[config.mk]
export PLATFORM = asap7
export DESIGN_NAME = dr_access_arbiter
export DESIGN_NICKNAME = d
export VERILOG_FILES = /design/src/rtl/dr_arb_pkg.sv /design/src/rtl/rr_pick.sv /design/src/rtl/dr_access_arbiter.sv
export SDC_FILE = /design/constraint.sdc
export NUM_CORES = 1
export LEC_CHECK = 0
export BUFFER_PORTS_ARGS = -buffer_cell BUFx2_ASAP7_75t_R
export CAP_MARGIN = 15
export CORE_AREA = 0.8 0.8 13.9 14.1
export CORNER = TC
export DETAILED_ROUTE_END_ITERATION = 6
export DIE_AREA = 0 0 14.7 14.9
export PLACE_DENSITY = 0.78
export SETUP_SLACK_MARGIN = 10.0
export SYNTH_ARGS = -nofsm -noshare
export SYNTH_HDL_FRONTEND = slang
export SYNTH_SLANG_ARGS = --single-unit
[constraint.sdc]
# times in ps, capacitances in fF
create_clock -name clk_i -period 308 [get_ports clk_i]
set_input_delay 0 -clock clk_i [delete_from_list [all_inputs] [get_ports clk_i]]
set_output_delay 0 -clock clk_i [all_outputs]
set_load 10 [all_outputs]
[src/rtl/dr_arb_pkg.sv]
// Shared types and default sizing for the data-register access arbiter.
// Optional feature macro used by the top: DR_ARB_LOCK_EN.
package dr_arb_pkg;

  typedef enum logic {
    ST_IDLE = 1'b0,
    ST_RESP = 1'b1
  } state_e;

  localparam int          DR_NUM_REQ   = 4;
  localparam int          DR_DW        = 32;
  localparam logic [31:0] DR_RESET_VAL = 32'h0000ABCD;
  localparam int          DR_CNT_W     = 16;

endpackage

[src/rtl/rr_pick.sv]
// Rotating-priority picker: the first valid requester found searching ptr, ptr+1, ... mod N.
// Purely combinational; i_ptr is assumed to be below N.
module rr_pick #(
  parameter int N  = 4,
  parameter int PW = 2
) (
  input  logic [N-1:0]  i_valid,
  input  logic [PW-1:0] i_ptr,
  output logic [N-1:0]  o_grant,
  output logic [PW-1:0] o_idx,
  output logic          o_any
);

  logic [N-1:0]  w_hit;
  logic [PW-1:0] w_cand [N];

  // Candidate gi is the requester gi steps after the pointer; ptr+gi < 2N so one wrap suffices.
  for (genvar gi = 0; gi < N; gi++) begin : g_cand
    logic [PW:0] w_sum;
    logic [PW:0] w_mod;
    assign w_sum       = {1'b0, i_ptr} + (PW+1)'(gi);
    assign w_mod       = (w_sum >= (PW+1)'(N)) ? (w_sum - (PW+1)'(N)) : w_sum;
    assign w_cand[gi]  = w_mod[PW-1:0];
    assign w_hit[gi]   = i_valid[w_cand[gi]];
  end

  always_comb begin
    o_idx   = '0;
    o_any   = 1'b0;
    o_grant = '0;
    for (int i = N - 1; i >= 0; i--) begin
      if (w_hit[i]) begin
        o_idx = w_cand[i];
        o_any = 1'b1;
      end
    end
    if (o_any) o_grant[o_idx] = 1'b1;
  end

endmodule

[src/rtl/dr_access_arbiter.sv]
// Owns the shared data register and serialises round-robin read/write accesses to it.
// Define DR_ARB_LOCK_EN to add req_lock_i, letting a winner keep priority for its next request.
module dr_access_arbiter
  import dr_arb_pkg::*;
#(
  parameter int            NUM_REQ   = DR_NUM_REQ,
  parameter int            DW        = DR_DW,
  parameter logic [DW-1:0] RESET_VAL = DW'(DR_RESET_VAL),
  parameter int            CNT_W     = DR_CNT_W
) (
  input  logic                  clk_i,
  input  logic                  rst_ni,
  input  logic [NUM_REQ-1:0]    req_valid_i,
  input  logic [NUM_REQ-1:0]    req_we_i,
  input  logic [NUM_REQ*DW-1:0] req_wdata_i,
`ifdef DR_ARB_LOCK_EN
  input  logic [NUM_REQ-1:0]    req_lock_i,
`endif
  output logic [NUM_REQ-1:0]    req_ready_o,
  output logic [NUM_REQ-1:0]    rsp_valid_o,
  output logic [DW-1:0]         rsp_rdata_o,
  output logic [DW-1:0]         dr_q_o,
  output logic                  busy_o,
  output logic [CNT_W-1:0]      access_cnt_o
);

  localparam int PW = (NUM_REQ > 1) ? $clog2(NUM_REQ) : 1;

  state_e               r_state;
  logic [DW-1:0]        r_dr_q;
  logic [DW-1:0]        r_rsp_rdata;
  logic [NUM_REQ-1:0]   r_rsp_valid;
  logic [PW-1:0]        r_ptr;
  logic [PW-1:0]        r_winner;
  logic                 r_lock;
  logic [CNT_W-1:0]     r_cnt;

  logic [NUM_REQ-1:0]   w_grant;
  logic [PW-1:0]        w_idx;
  logic                 w_any;
  logic [DW-1:0]        w_wdata_sel;
  logic                 w_we_sel;
  logic                 w_lock_sel;
  logic [PW-1:0]        w_next_ptr;

  rr_pick #(
    .N  (NUM_REQ),
    .PW (PW)
  ) u_pick (
    .i_valid (req_valid_i),
    .i_ptr   (r_ptr),
    .o_grant (w_grant),
    .o_idx   (w_idx),
    .o_any   (w_any)
  );

  assign w_wdata_sel = req_wdata_i[w_idx*DW +: DW];
  assign w_we_sel    = req_we_i[w_idx];

`ifdef DR_ARB_LOCK_EN
  assign w_lock_sel = req_lock_i[w_idx];
`else
  assign w_lock_sel = 1'b0;
`endif

  // A locked winner keeps the pointer on itself so it wins again if still requesting.
  assign w_next_ptr = r_lock ? r_winner
                    : (r_winner == PW'(NUM_REQ - 1)) ? '0 : r_winner + 1'b1;

  assign req_ready_o  = (r_state == ST_IDLE && rst_ni) ? w_grant : '0;
  // Reset during the response cycle must suppress the strobe that is already registered.
  assign rsp_valid_o  = r_rsp_valid & {NUM_REQ{rst_ni}};
  assign rsp_rdata_o  = r_rsp_rdata;
  assign dr_q_o       = r_dr_q;
  assign busy_o       = (r_state != ST_IDLE);
  assign access_cnt_o = r_cnt;

  always_ff @(posedge clk_i) begin
    if (!rst_ni) begin
      r_state     <= ST_IDLE;
      r_dr_q      <= RESET_VAL;
      r_rsp_rdata <= '0;
      r_rsp_valid <= '0;
      r_ptr       <= '0;
      r_winner    <= '0;
      r_lock      <= 1'b0;
      r_cnt       <= '0;
    end else begin
      case (r_state)
        ST_IDLE: begin
          if (w_any) begin
            r_winner    <= w_idx;
            r_lock      <= w_lock_sel;
            r_rsp_valid <= w_grant;
            r_rsp_rdata <= w_we_sel ? w_wdata_sel : r_dr_q;
            if (w_we_sel) r_dr_q <= w_wdata_sel;
            r_state     <= ST_RESP;
          end
        end
        ST_RESP: begin
          r_rsp_valid <= '0;
          r_cnt       <= r_cnt + 1'b1;
          r_ptr       <= w_next_ptr;
          r_state     <= ST_IDLE;
        end
        default: r_state <= ST_IDLE;
      endcase
    end
  end

endmodule

[asap7_excerpts/config.mk]
# From asap7/config.mk (excerpt)
# The design's config.mk overrides what is set with ?=.
export DONT_USE_CELLS          = *x1p*_ASAP7* *xp*_ASAP7*
export DONT_USE_CELLS          += SDF* ICG*
export IO_PLACER_H             ?= M4
export IO_PLACER_V             ?= M5
export PLACE_DENSITY ?= 0.60
export MIN_ROUTING_LAYER       ?= M2
export MIN_CLK_ROUTING_LAYER   ?= M4
export MAX_ROUTING_LAYER       ?= M7
[asap7_excerpts/tech.lef]
# From asap7/lef/asap7_tech_1x_201209.lef (excerpt)
LAYER M1
  TYPE ROUTING ;
  DIRECTION VERTICAL ;
  PITCH 0.036 ;
  WIDTH 0.018 ;
END M1
LAYER M2
  TYPE ROUTING ;
  DIRECTION HORIZONTAL ;
  WIDTH 0.018 ;
  PITCH 0.045 0.036 ;
END M2
LAYER M3
  TYPE ROUTING ;
  DIRECTION VERTICAL ;
  PITCH 0.036 ;
  WIDTH 0.018 ;
END M3
LAYER M4
  TYPE ROUTING ;
  DIRECTION HORIZONTAL ;
  PITCH 0.048 ;
  WIDTH 0.024 ;
END M4
LAYER M5
  TYPE ROUTING ;
  DIRECTION VERTICAL ;
  PITCH 0.048 ;
  WIDTH 0.024 ;
END M5
LAYER M6
  TYPE ROUTING ;
  DIRECTION HORIZONTAL ;
  PITCH 0.064 ;
  WIDTH 0.032 ;
END M6
LAYER M7
  TYPE ROUTING ;
  DIRECTION VERTICAL ;
  PITCH 0.064 ;
  WIDTH 0.032 ;
  TYPE ROUTING ;
  DIRECTION VERTICAL ;
END M7
# From asap7/lef/asap7sc7p5t_28_R_1x_220121a.lef (excerpt)
SITE asap7sc7p5t
  CLASS CORE ;
  SIZE 0.054 BY 0.270 ;
END asap7sc7p5t
[asap7_excerpts/setRC.tcl]
# From asap7/setRC.tcl (excerpt)
# Resistance in kohm and capacitance in fF, per um of wire. Final timing uses extracted values instead.
set_layer_rc -layer M2 -resistance 4.62311E-02 -capacitance 1.84542E-01
set_layer_rc -layer M3 -resistance 3.63251E-02 -capacitance 1.53955E-01
set_layer_rc -layer M4 -resistance 2.03083E-02 -capacitance 1.89434E-01
set_layer_rc -layer M5 -resistance 1.93005E-02 -capacitance 1.71593E-01
set_layer_rc -layer M6 -resistance 1.18619E-02 -capacitance 1.76146E-01
set_layer_rc -layer M7 -resistance 1.25311E-02 -capacitance 1.47030E-01
set_wire_rc -signal -resistance 3.23151E-02 -capacitance 1.73323E-01
set_wire_rc -clock -resistance 5.13971E-02 -capacitance 1.44549E-01
[asap7_excerpts/cells.lib]
/* Excerpt of the cell library that the flow read, with its values unchanged. Cells: for some kinds
   of gate, the type with the most total area after synthesis (run 1). It also covers part of the
   worst setup path after layout (run 1). Some of that path's arcs have their delay table, with only
   the index points near the path's slews and loads. All files have the units and conditions of the
   first. Other cells, attributes and tables are omitted. */
/* asap7/lib/NLDM/asap7sc7p5t_AO_RVT_TT_nldm_211120.lib.gz */
library (asap7sc7p5t_AO_RVT_TT_nldm_211120) {
  delay_model : table_lookup;
  capacitive_load_unit (1,ff);
  leakage_power_unit : "1pW";
  time_unit : "1ps";
  voltage_unit : "1V";
  nom_temperature : 25;
  nom_voltage : 0.7;
  operating_conditions (PVT_0P7V_25C) {
    process : 1;
    temperature : 25;
    voltage : 0.7;
  }
  lu_table_template (delay_template_7x7_x1) {
    variable_1 : input_net_transition;
    variable_2 : total_output_net_capacitance;
  }
  cell (AO211x2_ASAP7_75t_R) {
    area : 0.23328;
    leakage_power () {
      value : 187.765;
    }
    pin (Y) {
      direction : output;
      function : "(A1 * A2) + (B) + (C)";
    }
    pin (A1) {
      direction : input;
      capacitance : 0.904652;
    }
    pin (A2) {
      direction : input;
      capacitance : 0.85239;
    }
    pin (B) {
      direction : input;
      capacitance : 0.820134;
    }
    pin (C) {
      direction : input;
      capacitance : 0.859869;
    }
  }
  cell (AO21x2_ASAP7_75t_R) {
    area : 0.10206;
    pin (Y) {
      direction : output;
      function : "(A1 * A2) + (B)";
      timing () {
        related_pin : "A2";
        timing_sense : positive_unate;
        timing_type : combinational;
        cell_rise (delay_template_7x7_x1) {
          index_1 ("10, 20");
          index_2 ("1.44, 2.88");
          values ( \
            "21.8529, 25.5125", \
            "24.8748, 28.5894" \
          );
        }
      }
    }
    pin (A1) {
      direction : input;
      capacitance : 0.556339;
    }
    pin (A2) {
      direction : input;
      capacitance : 0.5718;
    }
    pin (B) {
      direction : input;
      capacitance : 0.572446;
    }
  }
}
/* asap7/lib/NLDM/asap7sc7p5t_INVBUF_RVT_TT_nldm_220122.lib.gz */
library (asap7sc7p5t_INVBUF_RVT_TT_nldm_211120) {
  cell (BUFx2_ASAP7_75t_R) {
    area : 0.0729;
    leakage_power () {
      value : 136.426;
    }
    pin (Y) {
      direction : output;
      function : "A";
    }
    pin (A) {
      direction : input;
      capacitance : 0.534279;
    }
  }
}
/* asap7/lib/NLDM/asap7sc7p5t_OA_RVT_TT_nldm_211120.lib.gz */
library (asap7sc7p5t_OA_RVT_TT_nldm_211120) {
  lu_table_template (delay_template_7x7_x1) {
    variable_1 : input_net_transition;
    variable_2 : total_output_net_capacitance;
  }
  cell (OA211x2_ASAP7_75t_R) {
    area : 0.11664;
    leakage_power () {
      value : 158.446;
    }
    pin (Y) {
      direction : output;
      function : "(A1 * B * C) + (A2 * B * C)";
      timing () {
        related_pin : "A1";
        timing_sense : positive_unate;
        timing_type : combinational;
        cell_rise (delay_template_7x7_x1) {
          index_1 ("40, 80, 160, 320");
          index_2 ("1.44, 2.88");
          values ( \
            "36.2462, 40.3988", \
            "44.6327, 48.8613", \
            "55.7245, 60.074", \
            "69.3454, 74.2282" \
          );
        }
      }
    }
    pin (A1) {
      direction : input;
      capacitance : 0.488092;
    }
    pin (A2) {
      direction : input;
      capacitance : 0.516908;
    }
    pin (B) {
      direction : input;
      capacitance : 0.393812;
    }
    pin (C) {
      direction : input;
      capacitance : 0.404454;
    }
  }
}
/* asap7/lib/NLDM/asap7sc7p5t_SEQ_RVT_TT_nldm_220123.lib */
library (asap7sc7p5t_SEQ_RVT_TT_nldm_220123) {
  lu_table_template (delay_template_7x7) {
    variable_1 : input_net_transition;
    variable_2 : total_output_net_capacitance;
  }
  cell (DFFHQNx1_ASAP7_75t_R) {
    area : 0.2916;
    leakage_power () {
      value : 229.737;
    }
    pin (QN) {
      direction : output;
      function : "IQN";
      timing () {
        related_pin : "CLK";
        timing_sense : non_unate;
        timing_type : rising_edge;
        cell_fall (delay_template_7x7) {
          index_1 ("10, 20, 40, 80");
          index_2 ("2.88, 5.76");
          values ( \
            "60.6831, 73.1098", \
            "63.9543, 76.3841", \
            "69.5821, 82.014", \
            "77.3232, 89.7627" \
          );
        }
      }
    }
    pin (CLK) {
      direction : input;
      capacitance : 0.474736;
    }
    pin (D) {
      direction : input;
      capacitance : 0.558822;
    }
    ff (IQN,IQNN) {
      clocked_on : "CLK";
      next_state : "!D";
    }
  }
}
/* asap7/lib/NLDM/asap7sc7p5t_SIMPLE_RVT_TT_nldm_211120.lib.gz */
library (asap7sc7p5t_SIMPLE_RVT_TT_nldm_211120) {
  lu_table_template (delay_template_7x7_x1) {
    variable_1 : input_net_transition;
    variable_2 : total_output_net_capacitance;
  }
  cell (AND3x1_ASAP7_75t_R) {
    area : 0.08748;
    leakage_power () {
      value : 100.76;
    }
    pin (Y) {
      direction : output;
      function : "(A * B * C)";
      timing () {
        related_pin : "C";
        timing_sense : positive_unate;
        timing_type : combinational;
        cell_rise (delay_template_7x7_x1) {
          index_1 ("5, 10, 20, 40");
          index_2 ("0.72, 1.44");
          values ( \
            "23.3016, 27.0503", \
            "24.2844, 28.0267", \
            "26.0358, 29.7683", \
            "28.9377, 32.7618" \
          );
        }
      }
    }
    pin (A) {
      direction : input;
      capacitance : 0.589755;
    }
    pin (B) {
      direction : input;
      capacitance : 0.553015;
    }
    pin (C) {
      direction : input;
      capacitance : 0.55229;
    }
  }
  cell (NAND2x1_ASAP7_75t_R) {
    area : 0.08748;
    pin (Y) {
      direction : output;
      function : "(!A) + (!B)";
      timing () {
        related_pin : "B";
        timing_sense : negative_unate;
        timing_type : combinational;
        cell_rise (delay_template_7x7_x1) {
          index_1 ("40, 80");
          index_2 ("0.72, 1.44, 2.88");
          values ( \
            "17.7759, 22.5123, 29.8862", \
            "24.1527, 30.6965, 40.686" \
          );
        }
      }
    }
    pin (A) {
      direction : input;
      capacitance : 0.990183;
    }
    pin (B) {
      direction : input;
      capacitance : 0.990331;
    }
  }
}
Use of the excerpt's cells after synthesis (run 1)
Instances and area
  DFFHQNx1: count 67, total area 19.537 µm²
  AO211x2: count 66, total area 15.396 µm²
  OA211x2: count 73, total area 8.515 µm²
  BUFx2: count 70, total area 5.103 µm²
  AND3x1: count 36, total area 3.149 µm²
  AO21x2: count 20, total area 2.041 µm²
  NAND2x1: count 15, total area 1.312 µm²
  other types (22): count 225, total area 23.299 µm²
  total: count 572, total area 78.353 µm²

Slew, load and delay along the final worst setup path (run 1)
With extracted wires. A load is pins plus wire; the timer also models wire resistance, so a delay can differ from the table's value at that load.
Launch
  path kind: register to register
  launch clock arrival: 63.6 ps
Arc by arc
  DFFHQNx1: arc CLK -> QN, transitions rise -> fall, input wire delay 0.0 ps, input transition 23.7 ps, load capacitance 3.61 fF, cell delay 68.0 ps
  NAND2x1: arc B -> Y, transitions fall -> rise, input wire delay 0.2 ps, input transition 40.7 ps, load capacitance 1.11 fF, cell delay 20.5 ps
  OA211x2: arc C -> Y, transitions rise -> rise, input wire delay 0.1 ps, input transition 21.7 ps, load capacitance 2.52 fF, cell delay 33.4 ps
  BUFx4: arc A -> Y, transitions rise -> rise, input wire delay 0.2 ps, input transition 19.4 ps, load capacitance 28.42 fF, cell delay 52.2 ps
  OA211x2: arc A1 -> Y, transitions rise -> rise, input wire delay 9.8 ps, input transition 80.1 ps, load capacitance 0.97 fF, cell delay 43.2 ps
  AO211x2: arc C -> Y, transitions rise -> rise, input wire delay 0.1 ps, input transition 14.1 ps, load capacitance 0.88 fF, cell delay 22.8 ps
  AND3x1: arc C -> Y, transitions rise -> rise, input wire delay 0.1 ps, input transition 10.8 ps, load capacitance 0.93 fF, cell delay 25.4 ps
  AO21x2: arc A2 -> Y, transitions rise -> rise, input wire delay 0.1 ps, input transition 16.2 ps, load capacitance 0.59 fF, cell delay 21.5 ps
End of the path
  data arrival time: 361.5 ps
  required time: 358.9 ps
  path slack: -2.6 ps

==> metrics.md, run 1 <==
| Metric | Value |
|---|---|
| Status | finished with violations |
| Failing checks | setup timing |
| Setup violators final | 7 |
| WS Path Type | reg2reg |
| Fraction of layout cells with a size suffix above 1 | 72.5% |
| Worst-path maximum fanout | 44 |
| Post-layout min period | 311 ps |
| DR vias/cell | 7.23 |
| Register Area | 19.5 um^2 |
| PnR worst setup slack | -2.59 ps |
| Die footprint | 219 um^2 |
| Xor-xnor portion of the synthesized cell area | 1.04% |
| Post-route insts no fill | about 940 |
| Top cells by count, synth | 73 x OA211x2, 70 x BUFx2, 67 x DFFHQNx1 |
| Synth top area share | 24.9% |
| Largest family of logic cells by synthesized area | compound AO/OA/AOI/OAI gates |
| Yosys warns | 1 |
| Critical Path AT | 361 ps |
| Most common cell in the netlist | OA211x2 |
| Adder-cell share of the synthesized area | 0% |
| CTS Sinks | 67 |
| Routed len/inst | 2.13 um |
| Setup Skew | ~5 ps |
| RSZ-0062 raised after global routing | yes |
| Core box area | about 170 um^2 |
| Die H | around 15 um |
| Worst setup path endpoint | dr_q_o[5]$_SDFFE_PN0P_ |
| Num CTS Buffers | 9 |
| Yosys cell types | 29 |
| Final core utilization | 59.9% |
| Clock slew at reported path FFs | 24 ps |
| Area occupied by multi-input gates | 49.5 um^2 |
| Drt drc | 0 |
| VDD IR max | 2.46 mV |
| Sequential area share after synthesis | 24.9% |
| Synthesized area | between 70 and 80 um^2 |
| Max-cap violations | 0 |
| CTS max path bufs | 2 |
| Overflow after GRT | 0 |
| Critical Path End Type | register |
| Max_slew headroom | 62.6% |
| Worst min-delay path class | in2reg |
| Main area contributors after synthesis | DFFHQNx1 25%, AO211x2 20%, OA211x2 11%, OA31x2 8.9%, BUFx2 6.5% |
| Ys async rst share | 0% |
| Largest net degree at the start of global routing | 45 |
| CP startpoint | r_ptr[0]$_SDFFE_PN0P_ |
| DRT iter0 DRCs | around 180 |
| Chip width | between 10 and 15 um |
| Slew Viols, Final | 0 |
| Post-DP HPWL | roughly 1.5 mm |
| Actual slew at the worst max-slew pin | around 120 ps |
| Worst flop-to-flop path endpoint | dr_q_o[5]$_SDFFE_PN0P_ |
| Cells after Synth | 572 |
| First-pass GRT wire length | 3.06 mm |
| Routed Antenna Nets | 0 |
| Fin crit share | 101% |
| Worst-Skew Late Latency | between 60 and 70 ps |
| Synth Flop Type | DFFHQNx1 |
| DRT Pass-1 Iters | 4 |
| Nets | 973 |
| Net count after synthesis | 710 |
| Global-route usage over all layers | 10.8% |
| CTS tree | done |
| Compound-Gate Fraction of Synth Area | 49.0% |
| Placed cell count | about 850 |
| Mean Syn Cell Area | ~0.14 um^2 |
| R2R depth | 7 |
| # IOs | between 200 and 250 |
| IO buf count | 226 |
| CTS root buf | BUFx4 |
| CTS H-tree lvls | 3 |
| Flops & latches, synth | 67 |
| Initial cell density of the core | 45.3% |
| # fillers | 818 |
| Layout area overhead | 32.2% |
| Via count | 6780 |
| Reg2reg setup slack | -3 ps |
| Area leader, netlist | DFFHQNx1 |
| Row cnt | between 40 and 50 |
| Placer Congestion | 0.567 |
| # diodes | 0 |
| Worst setup SP type | register |
| Post-Route WL | 2.00 mm |
| Final number of hold-violating endpoints | 0 |
| Setup_tns | -11.0 ps |
| Cell Pwr Density | 10500 nW/um^2 |
| Static leakage | 93.6 nW |
| R2R Path Start | r_ptr[0]$_SDFFE_PN0P_ |
| Vias in the first global route | about 6600 |
| Fmax | 3220 MHz |
| Required time of the critical path | 359 ps |
| Post-synthesis simple-gate area fraction | 13.0% |
## cell type report
class | instances | area share (%)
multi-input cells | 357 | 47.8
repair buffers | 336 | 25.9
flip-flops and latches | 67 | 18.9
well taps | 98 | 2.76
inverters | 64 | 2.70
clock buffers | 14 | 1.80
clock inverters | 2 | 0.141
## placed cells by master (no fill, tap or decap), types with 2 or more instances in the layout
| master | n |
|---|---|
| INVx3 | 2 |
| AND4x2 | 3 |
| AO211x2 | 66 |
| BUFx2 | 284 |
| AND4x1 | 10 |
| OAI21x1 | 5 |
| OR3x1 | 6 |
| BUFx4f | 2 |
| BUFx4 | 10 |
| OA21x2 | 22 |
| XOR2x2 | 2 |
| OA211x2 | 73 |
| BUFx6f | 23 |
| INVx1 | 64 |
| AO21x2 | 21 |
| NAND2x1 | 15 |
| OR2x2 | 6 |
| AOI211x1 | 2 |
| NOR2x1 | 5 |
| BUFx3 | 28 |
| AND2x2 | 27 |
| DFFHQNx1 | 67 |
| AO21x1 | 8 |
| AND3x1 | 35 |
| OR5x1 | 2 |
| AO221x1 | 10 |
| XNOR2x2 | 2 |
| OA31x2 | 32 |
## repair_timing
action / in CTS / in global routing
setup buffers: 6 / 1
hold buffers: 52 / 9
endpoints found under the hold margin: 30 / 8
resized for setup: 14 / 5
endpoints found under the setup margin: 38 / 46
pin swaps: 8 / 7
## through the flow
step,setup slack [ps],power (mW),area (um^2),hold WS (ps)
floorplan,-16.7,0.770,78.6,6.12
global placement,4.99,0.862,95.7,63.1
detailed placement,-2.59,0.868,95.7,63.4
CTS,-2.65,1.09,103,0.142
global route,-12.4,1.12,104,0.442
finish,-2.59,1.09,104,3.83
## flip-flops by register name, indices dropped and copies added (netlist names)
register / flops
access_cnt_o: 16
busy_o: 1
dr_q_o: 32
r_ptr: 2
r_rsp_valid: 4
r_winner: 2
rsp_rdata_o: 10
## where the power goes
group / switching (mW) / total (mW) / internal, mW / leakage [nW]
Sequential: 0.00952 / 0.313 / 0.303 / 15.0
Clock: 0.0941 / 0.210 / 0.116 / 2.59
Combinational: 0.336 / 0.570 / 0.233 / 76.1
## metal layers
layer	vias up	wire, um	track usage [%]	part of all wire (%)
M1	2606	-	-	-
M2	3527	697	22.5	35
M3	493	966	21.9	48
M4	154	205	3.49	10
M5	0	131	4.66	6.5
M6	0	0	0	0
M7	-	0	0	0
## cells by family (layout without fill, tap and decap cells)
kind of cell,count (synthesis),count (layout)
AOI/OAI and AO/OA,239,239
DFF,67,67
xor gates and xnor gates,5,5
buffers and inverters,148,416
and+or+nand+nor,113,113
## worst min path at each step
stage	cells after the start	from	to	slack, ps
2_1_floorplan	1	rst_ni	busy_o$_SDFF_PP0_	6
3_3_place_gp	4	req_wdata_i[76]	dr_q_o[12]$_SDFFE_PN0P_	63
6_report	4	req_wdata_i[7]	rsp_rdata_o[7]$_SDFFE_PN0P_	4
3_5_place_dp	4	req_wdata_i[76]	dr_q_o[12]$_SDFFE_PN0P_	63
4_1_cts	4	req_wdata_i[43]	rsp_rdata_o[11]$_SDFFE_PN0P_	0.1
5_1_grt	4	req_wdata_i[45]	rsp_rdata_o[13]$_SDFFE_PN0P_	0.4
## critical path: stages, from the launching register on
cell and delay, ps:
DFFHQNx1 68, NAND2x1 20, OA211x2 33, BUFx4 52, OA211x2 43, AO211x2 23
AND3x1 25, AO21x2 22
Note: power is estimated with default switching activity, not from simulation.
==> run 2: changes to the inputs <==
--- a/config.mk
+++ b/config.mk
@@ -7,12 +7,12 @@
 export LEC_CHECK = 0
 export BUFFER_PORTS_ARGS = -buffer_cell BUFx2_ASAP7_75t_R
 export CAP_MARGIN = 15
-export CORE_AREA = 0.8 0.8 13.9 14.1
+export CORE_AREA = 0.8 0.8 12.8 13
 export CORNER = TC
 export DETAILED_ROUTE_END_ITERATION = 6
-export DIE_AREA = 0 0 14.7 14.9
-export PLACE_DENSITY = 0.78
-export SETUP_SLACK_MARGIN = 10.0
+export DIE_AREA = 0 0 13.6 13.8
+export PLACE_DENSITY = 0.87
+export SETUP_SLACK_MARGIN = 40.0
 export SYNTH_ARGS = -nofsm -noshare
 export SYNTH_HDL_FRONTEND = slang
 export SYNTH_SLANG_ARGS = --single-unit
==> constraint.sdc (replaced) <==
# times in ps, capacitances in fF
create_clock -name clk_i -period 380 [get_ports clk_i]
set_input_delay 0 -clock clk_i [delete_from_list [all_inputs] [get_ports clk_i]]
set_output_delay 0 -clock clk_i [all_outputs]
set_load 10 [all_outputs]
==> metrics.md, run 2 (synthesis results as in run 1) <==
| Metric | Value |
|---|---|
| Post-Route WL | 1.99 mm (was 2.00 mm) |
| Critical Path AT | 388 ps (was 361 ps) |
| Total power | 878 uW (was 1.09 mW) |
| Worst Path Buf+Inv | 2 (was 1) |
| Max-cap violations | 0 (unchanged) |
| Final number of hold-violating endpoints | 0 (unchanged) |
| Max_slew headroom | 50.4% (was 62.6%) |
| DRT iter0 DRCs | 229 (was 183) |
| Clock slew at reported path FFs | 25 ps (was 24 ps) |
| Critical Path End Type | register (unchanged) |
| Top Family by Delay on Critical Path | compound AO/OA/AOI/OAI gates (unchanged) |
| Slowest stage delay, CP | 69 ps (was 68 ps) |
| Setup violators final | 0 (was 7) |
| Die H | 13.8 um (was 14.9 um) |
| First-pass GRT wire length | 3.05 mm (was 3.06 mm) |
| Initial cell density of the core | 53.8% (was 45.3%) |
| Drt drc | 0 (unchanged) |
| Worst path slowest cell | DFFHQNx1 (unchanged) |
| Worst setup SP type | register (unchanged) |
| CTS Sinks | 67 (unchanged) |
| Status | complete, no violations (was finished with violations) |
| DR vias/cell | 7.56 (was 7.23) |
| CTS max path bufs | 2 (unchanged) |
| Nets | 956 (was 973) |
| Fraction of layout cells with a size suffix above 1 | 71.4% (was 72.5%) |
| Post-DP HPWL | 1.42 mm (was 1.51 mm) |
| Num CTS Buffers | 9 (unchanged) |
| Global-route usage over all layers | 12.6% (was 10.8%) |
| Routed Antenna Nets | 0 (unchanged) |
| Fin crit share | 88.3% (was 101%) |
| VDD IR max | 2.20 mV (was 2.46 mV) |
| Vias in the first global route | 6627 (was 6613) |
| Routed len/inst | 2.18 um (was 2.13 um) |
| Cell Pwr Density | 8730 nW/um^2 (was 10500 nW/um^2) |
| Layout area overhead | 28.4% (was 32.2%) |
| IO buf count | 226 (unchanged) |
| Worst min-delay path class | in2reg (unchanged) |
| Setup_tns | 0 ps (was -11.0 ps) |
| Worst-path maximum fanout | 23 (was 44) |
| Commonest non-fill, non-tap cell in the layout | BUFx2 (unchanged) |
| Actual slew at the worst max-slew pin | 159 ps (was 120 ps) |
| Placed Area | 92.6 um^2 (was 95.7 um^2) |
| Max reg flops | 32 (unchanged) |
| Static leakage | 88.1 nW (was 93.6 nW) |
| Most frequent cells in the layout | 291 x BUFx2, 73 x OA211x2, 67 x DFFHQNx1 (was 284 x BUFx2, 73 x OA211x2, 67 x DFFHQNx1) |
| RSZ-0062 raised after global routing | yes (unchanged) |
| Fmax | 2980 MHz (was 3220 MHz) |
| Core box area | 146 um^2 (was 173 um^2) |
| Register Area | 19.5 um^2 (unchanged) |
| CTS H-tree lvls | 3 (unchanged) |
| CP most frequent cell | BUFx4f (was OA211x2) |
| Via count | 6905 (was 6780) |
| DRT Pass-1 Iters | 4 (unchanged) |
| CTS root buf | BUFx4 (unchanged) |
| Required time of the critical path | 433 ps (was 359 ps) |
| Slew Viols, Final | 0 (unchanged) |
| Chip width | 13.6 um (was 14.7 um) |
| CP cell instances | AO21x1 > BUFx4f > OA211x2 > AO211x2 > AND3x1 > BUFx4f > AO21x2 (was NAND2x1 > OA211x2 > BUFx4 > OA211x2 > AO211x2 > AND3x1 > AO21x2) |
| Post-layout min period | 336 ps (was 311 ps) |
| Row cnt | 45 (was 49) |
| Largest net degree at the start of global routing | 45 (unchanged) |
| Placer Congestion | 0.571 (was 0.567) |
| Die footprint | 188 um^2 (was 219 um^2) |
| Setup Skew | 4.40 ps (was 5.01 ps) |
| Post-route cell area | 101 um^2 (was 104 um^2) |
| # diodes | 0 (unchanged) |
| WS Path Type | reg2reg (unchanged) |
| Area occupied by multi-input gates | 49.5 um^2 (about the same) |
| # IOs | 227 (unchanged) |
| Overflow after GRT | 0 (unchanged) |
| CTS tree | done (unchanged) |
| Worst-Skew Late Latency | 66 ps (was 64 ps) |
| # fillers | 636 (was 818) |
## run 2: layout make-up
class,count,area share [%]
Clock buffer,11,1.46
Clock inverter,5,0.507
Inverter,64,2.78
Multi-Input combinational cell,358,49.2
Sequential cell,67,19.4
Tap cell,90,2.61
Timing Repair Buffer,318,24.0
## run 2: where the power goes
group / total (mW) / internal (mW) / switching [mW]
sequential: 0.253 / 0.245 / 0.00809
combinational: 0.455 / 0.183 / 0.272
clock: 0.170 / 0.0815 / 0.0888
total: 0.878 / 0.510 / 0.368
## run 2: path summary, 6_finish.rpt
| check | startpoint | cells after the start | end | slack [ps] |
|---|---|---|---|---|
| hold reg to reg | access_cnt_o[12]$_SDFFE_PN0P_ | 2 | access_cnt_o[13]$_SDFFE_PN0P_ | 66 |
| hold / removal | req_wdata_i[38] | 4 | rsp_rdata_o[6]$_SDFFE_PN0P_ | 3 |
| setup / recovery | r_ptr[0]$_SDFFE_PN0P_ | 7 | dr_q_o[1]$_SDFFE_PN0P_ | 44 |
| setup reg to reg | r_ptr[0]$_SDFFE_PN0P_ | 7 | dr_q_o[1]$_SDFFE_PN0P_ | 44 |
## run 2: what timing repair did
action,in CTS,in global routing
endpoints found under the hold margin,32,7
hold buffers,61,7
setup buffers,3,3
gates resized for setup,3,14
cloned,1,0
setup endpoints to repair,26,36
## run 2: worst register-to-register path, stage by stage (launching register included)
cell	delay, ps
DFFHQNx1	69
AO21x1	36
BUFx4f	37
OA211x2	39
AO211x2	41
AND3x1	34
BUFx4f	31
AO21x2	37
## run 2: layer usage
| layer | track usage (%) | vias to the layer above | wire (um) |
|---|---|---|---|
| M4 | 3.42 | 170 | 229 |
| M1 | - | 2574 | - |
| M5 | 6.23 | 2 | 148 |
| M6 | 0 | 0 | 0 |
| M7 | 0 | - | 0 |
| M2 | 26.2 | 3543 | 657 |
| M3 | 25.4 | 616 | 953 |
## run 2: per-stage QoR
stage | setup slack (ps) | std cells | hold WS, ps | util (%)
finish | 44.5 | 913 | 2.70 | 69.1
global route | 36.6 | 913 | 0.733 | 69.1
CTS | 38.8 | 903 | 0.0196 | 68.3
detailed placement | 31.2 | 822 | 62.4 | 63.6
global placement | 40.3 | 822 | 62.0 | 63.6
floorplan | 41.0 | 572 | 4.67 | -
==> run 3: changes to the inputs <==
--- a/config.mk
+++ b/config.mk
@@ -5,14 +5,18 @@
 export SDC_FILE = /design/constraint.sdc
 export NUM_CORES = 1
 export LEC_CHECK = 0
+export ABC_AREA = 1
 export BUFFER_PORTS_ARGS = -buffer_cell BUFx2_ASAP7_75t_R
 export CAP_MARGIN = 15
-export CORE_AREA = 0.8 0.8 12.8 13
+export CORE_AREA = 0.8 0.8 12.6 12.8
 export CORNER = TC
 export DETAILED_ROUTE_END_ITERATION = 6
-export DIE_AREA = 0 0 13.6 13.8
+export DIE_AREA = 0 0 13.4 13.6
 export PLACE_DENSITY = 0.87
+export REMOVE_ABC_BUFFERS = 1
 export SETUP_SLACK_MARGIN = 40.0
 export SYNTH_ARGS = -nofsm -noshare
 export SYNTH_HDL_FRONTEND = slang
+export SYNTH_HIERARCHICAL = 1
+export SYNTH_MINIMUM_KEEP_SIZE = 0
 export SYNTH_SLANG_ARGS = --single-unit
==> metrics.md, run 3 <==
| Metric | Value |
|---|---|
| Mean Syn Cell Area | 0.115 um^2 (was 0.137 um^2) |
| Synth top area share | 26.2% (was 24.9%) |
| Commonest non-fill, non-tap cell in the layout | BUFx2 (unchanged) |
| Clock slew at reported path FFs | 29 ps (was 25 ps) |
| Core box area | 140 um^2 (was 146 um^2) |
| Actual slew at the worst max-slew pin | 103 ps (was 159 ps) |
| Overflow after GRT | 0 (unchanged) |
| Num CTS Buffers | 9 (unchanged) |
| Worst min-delay path class | in2reg (unchanged) |
| Routed Antenna Nets | 0 (unchanged) |
| Worst flop-to-flop path endpoint | dr_q_o[24]$_SDFFE_PN0P_ (was dr_q_o[1]$_SDFFE_PN0P_) |
| Sequential area share after synthesis | 26.2% (was 24.9%) |
| Fin crit share | 111% (was 88.3%) |
| Worst min-delay path startpoint | req_wdata_i[15] (was req_wdata_i[38]) |
| Nets | 1226 (was 956) |
| WL M4 | 511 um (was 229 um) |
| Critical Path End Type | register (unchanged) |
| VDD IR max | 4.55 mV (was 2.20 mV) |
| Worst hold margin | 1.98 ps (was 2.70 ps) |
| Cell Pwr Density | 14300 nW/um^2 (was 8730 nW/um^2) |
| Fraction of layout cells with a size suffix above 1 | 53.2% (was 71.4%) |
| Layout area overhead | 56.7% (was 28.4%) |
| Max-cap violations | 0 (unchanged) |
| Ys async rst share | 0% (unchanged) |
| First-pass GRT wire length | 4.09 mm (was 3.05 mm) |
| Placed cell count | 952 (was 822) |
| Synth Flop Type | DFFHQNx1 (unchanged) |
| R2R Path Start | r_ptr[0]$_SDFFE_PN0P_ (unchanged) |
| Yosys cell types | 32 (was 29) |
| Drt drc | 0 (unchanged) |
| Post-layout min period | 421 ps (was 336 ps) |
| Die footprint | 182 um^2 (was 188 um^2) |
| Area leader, netlist | DFFHQNx1 (unchanged) |
| DR vias/cell | 7.24 (was 7.56) |
| Static leakage | 106 nW (was 88.1 nW) |
| Required time of the critical path | 432 ps (was 433 ps) |
| CTS max path bufs | 2 (unchanged) |
| Row cnt | 44 (was 45) |
| Chip width | 13.4 um (was 13.6 um) |
| Setup_tns | -1532 ps (was 0 ps) |
| CTS root buf | BUFx4 (unchanged) |
| Status | finished with violations (was complete, no violations) |
| Routed len/inst | 2.61 um (was 2.18 um) |
| Top cells by count, synth | 147 x NOR2x1, 87 x OAI21x1, 80 x INVx1 (was 73 x OA211x2, 70 x BUFx2, 67 x DFFHQNx1) |
| # diodes | 0 (unchanged) |
| CTS tree | done (unchanged) |
| Post-DP HPWL | 1.42 mm (about the same) |
| CTS Sinks | 67 (unchanged) |
| Most common cell in the netlist | NOR2x1 (was OA211x2) |
| IO buf count | 226 (unchanged) |
| Largest net degree at the start of global routing | 30 (was 45) |
| Critical Path AT | 473 ps (was 388 ps) |
| M2 WL | 915 um (was 657 um) |
| M3 wire len | 1.46 mm (was 953 um) |
| Cells after Synth | 649 (was 572) |
| PnR worst setup slack | -40.7 ps (was 44.5 ps) |
| Placed Area | 93.5 um^2 (was 92.6 um^2) |
| Vias in the first global route | 7901 (was 6627) |
| R2R depth | 17 (was 7) |
| CTS H-tree lvls | 3 (unchanged) |
| Setup violators final | 47 (was 0) |
| Dpl ws | -7.47 ps (was 31.2 ps) |
| Max_slew headroom | 67.7% (was 50.4%) |
| Placer Congestion | 0.591 (was 0.571) |
| Flops & latches, synth | 67 (unchanged) |
| DRT Pass-1 Iters | 4 (unchanged) |
| Slew Viols, Final | 0 (unchanged) |
| Failing checks | setup timing |
| Initial cell density of the core | 53.2% (was 53.8%) |
| Main area contributors after synthesis | DFFHQNx1 26%, NOR2x1 17%, OAI21x1 14%, AOI21x1 8.9%, INVx1 4.7% (was DFFHQNx1 25%, AO211x2 20%, OA211x2 11%, OA31x2 8.9%, BUFx2 6.5%) |
| Worst-Skew Late Latency | 65 ps (was 66 ps) |
| Die H | 13.6 um (was 13.8 um) |
| Yosys warns | 33 (was 1) |
| Setup Skew | 6.23 ps (was 4.40 ps) |
| WHS Path Cells | 7 (was 4) |
| Total power | 1.66 mW (was 878 uW) |
| Max reg flops | 32 (unchanged) |
| Worst setup SP type | register (unchanged) |
| # IOs | 227 (unchanged) |
| DRT iter0 DRCs | 157 (was 229) |
| Most frequent cells in the layout | 401 x BUFx2, 136 x NOR2x1, 87 x OAI21x1 (was 291 x BUFx2, 73 x OA211x2, 67 x DFFHQNx1) |
| Reg2reg setup slack | -41 ps (was 44 ps) |
| Post-route cell area | 117 um^2 (was 101 um^2) |
| Fmax | 2380 MHz (was 2980 MHz) |
| Global-route usage over all layers | 18.1% (was 12.6%) |
| Post-Route WL | 3.08 mm (was 1.99 mm) |
| Post-route insts no fill | 1181 (was 913) |
| Hold endpoint | dr_q_o[15]$_SDFFE_PN1P_ (was rsp_rdata_o[6]$_SDFFE_PN0P_) |
| Worst-path maximum fanout | 7 (was 23) |
| WS Path Type | reg2reg (unchanged) |
| RSZ-0062 raised after global routing | yes (unchanged) |
| Final number of hold-violating endpoints | 0 (unchanged) |
| Synthesized area | 74.4 um^2 (was 78.4 um^2) |
| Via count | 8549 (was 6905) |
| Final core utilization | 83.4% (was 69.1%) |
-- run 3: timing repair --
| item | 4_1_cts | 5_1_grt |
|---|---|---|
| hold buffers | 179 | 0 |
| endpoints found under the hold margin | 29 | 0 |
| resized for setup | 46 | 31 |
| pin swaps | 2 | 21 |
| gates cloned | 4 | 4 |
| endpoints found under the setup margin | 48 | 48 |
| setup buffers | 15 | 11 |
-- run 3: kinds of logic after synthesis --
kind of cell / share of synthesized area [%]
AO/OA/AOI/OAI: 34.0
flip-flops: 26.2
XOR/XNOR: 0.431
AND/OR/NAND/NOR: 26.7
buffers and inverters: 12.5
-- run 3: critical path: stages (launching register included) --
cell and delay, ps:
DFFHQNx1 59, INVx2 23, BUFx6f 25, AND2x4 20, OAI21x1 16, NAND2x1 23
AOI21x1 14, OAI21x1 25, NAND2x2 20, INVx3 18, BUFx6f 20, NOR2x2 9
NOR2x1 20, OAI21x1 15, BUFx6f 24, BUFx6f 22, AOI21x1 16, OA21x2 26
-- run 3: area by class of cell --
class,instances,area (um^2)
Multi-Input combinational cell,437,46.4
Inverter,84,3.89
Sequential cell,67,19.5
Clock inverter,1,0.0729
Clock buffer,15,2.99
Timing Repair Buffer,489,41.2
Fill cell,399,23.2
Tap cell,88,2.57
-- run 3: how the worst max path moves through the flow --
stage | start | end | slack (ps) | cells past startpoint
after floorplan | r_ptr[0]$_SDFFE_PN0P_ | dr_q_o[10]$_SDFFE_PN0P_ | -522 | 13
after global placement | r_ptr[0]$_SDFFE_PN0P_ | rsp_rdata_o[8]$_SDFFE_PN0P_ | -3 | 14
after CTS | r_ptr[0]$_SDFFE_PN0P_ | dr_q_o[18]$_SDFFE_PN0P_ | 3 | 16
after detailed placement | r_ptr[0]$_SDFFE_PN0P_ | dr_q_o[17]$_SDFFE_PN0P_ | -7 | 14
after global routing | r_ptr[0]$_SDFFE_PN0P_ | dr_q_o[6]$_SDFFE_PN1P_ | -44 | 18
final | r_ptr[0]$_SDFFE_PN0P_ | dr_q_o[24]$_SDFFE_PN0P_ | -41 | 17
-- run 3: power by group --
| part | total (mW) | switching (mW) | internal, mW |
|---|---|---|---|
| logic | 1.08 | 0.687 | 0.392 |
| clock network | 0.252 | 0.0883 | 0.164 |
| registers | 0.333 | 0.0450 | 0.288 |
| total | 1.66 | 0.820 | 0.844 |
-- run 3: layer usage --
metal | GRT usage, % | vias to the layer above | part of all wire, %
M1 | - | 2955 | -
M2 | 37.5 | 4257 | 30
M3 | 37.0 | 1105 | 47
M4 | 6.98 | 232 | 17
M5 | 6.45 | 0 | 6.4
M6 | 0 | 0 | 0
M7 | 0 | - | 0
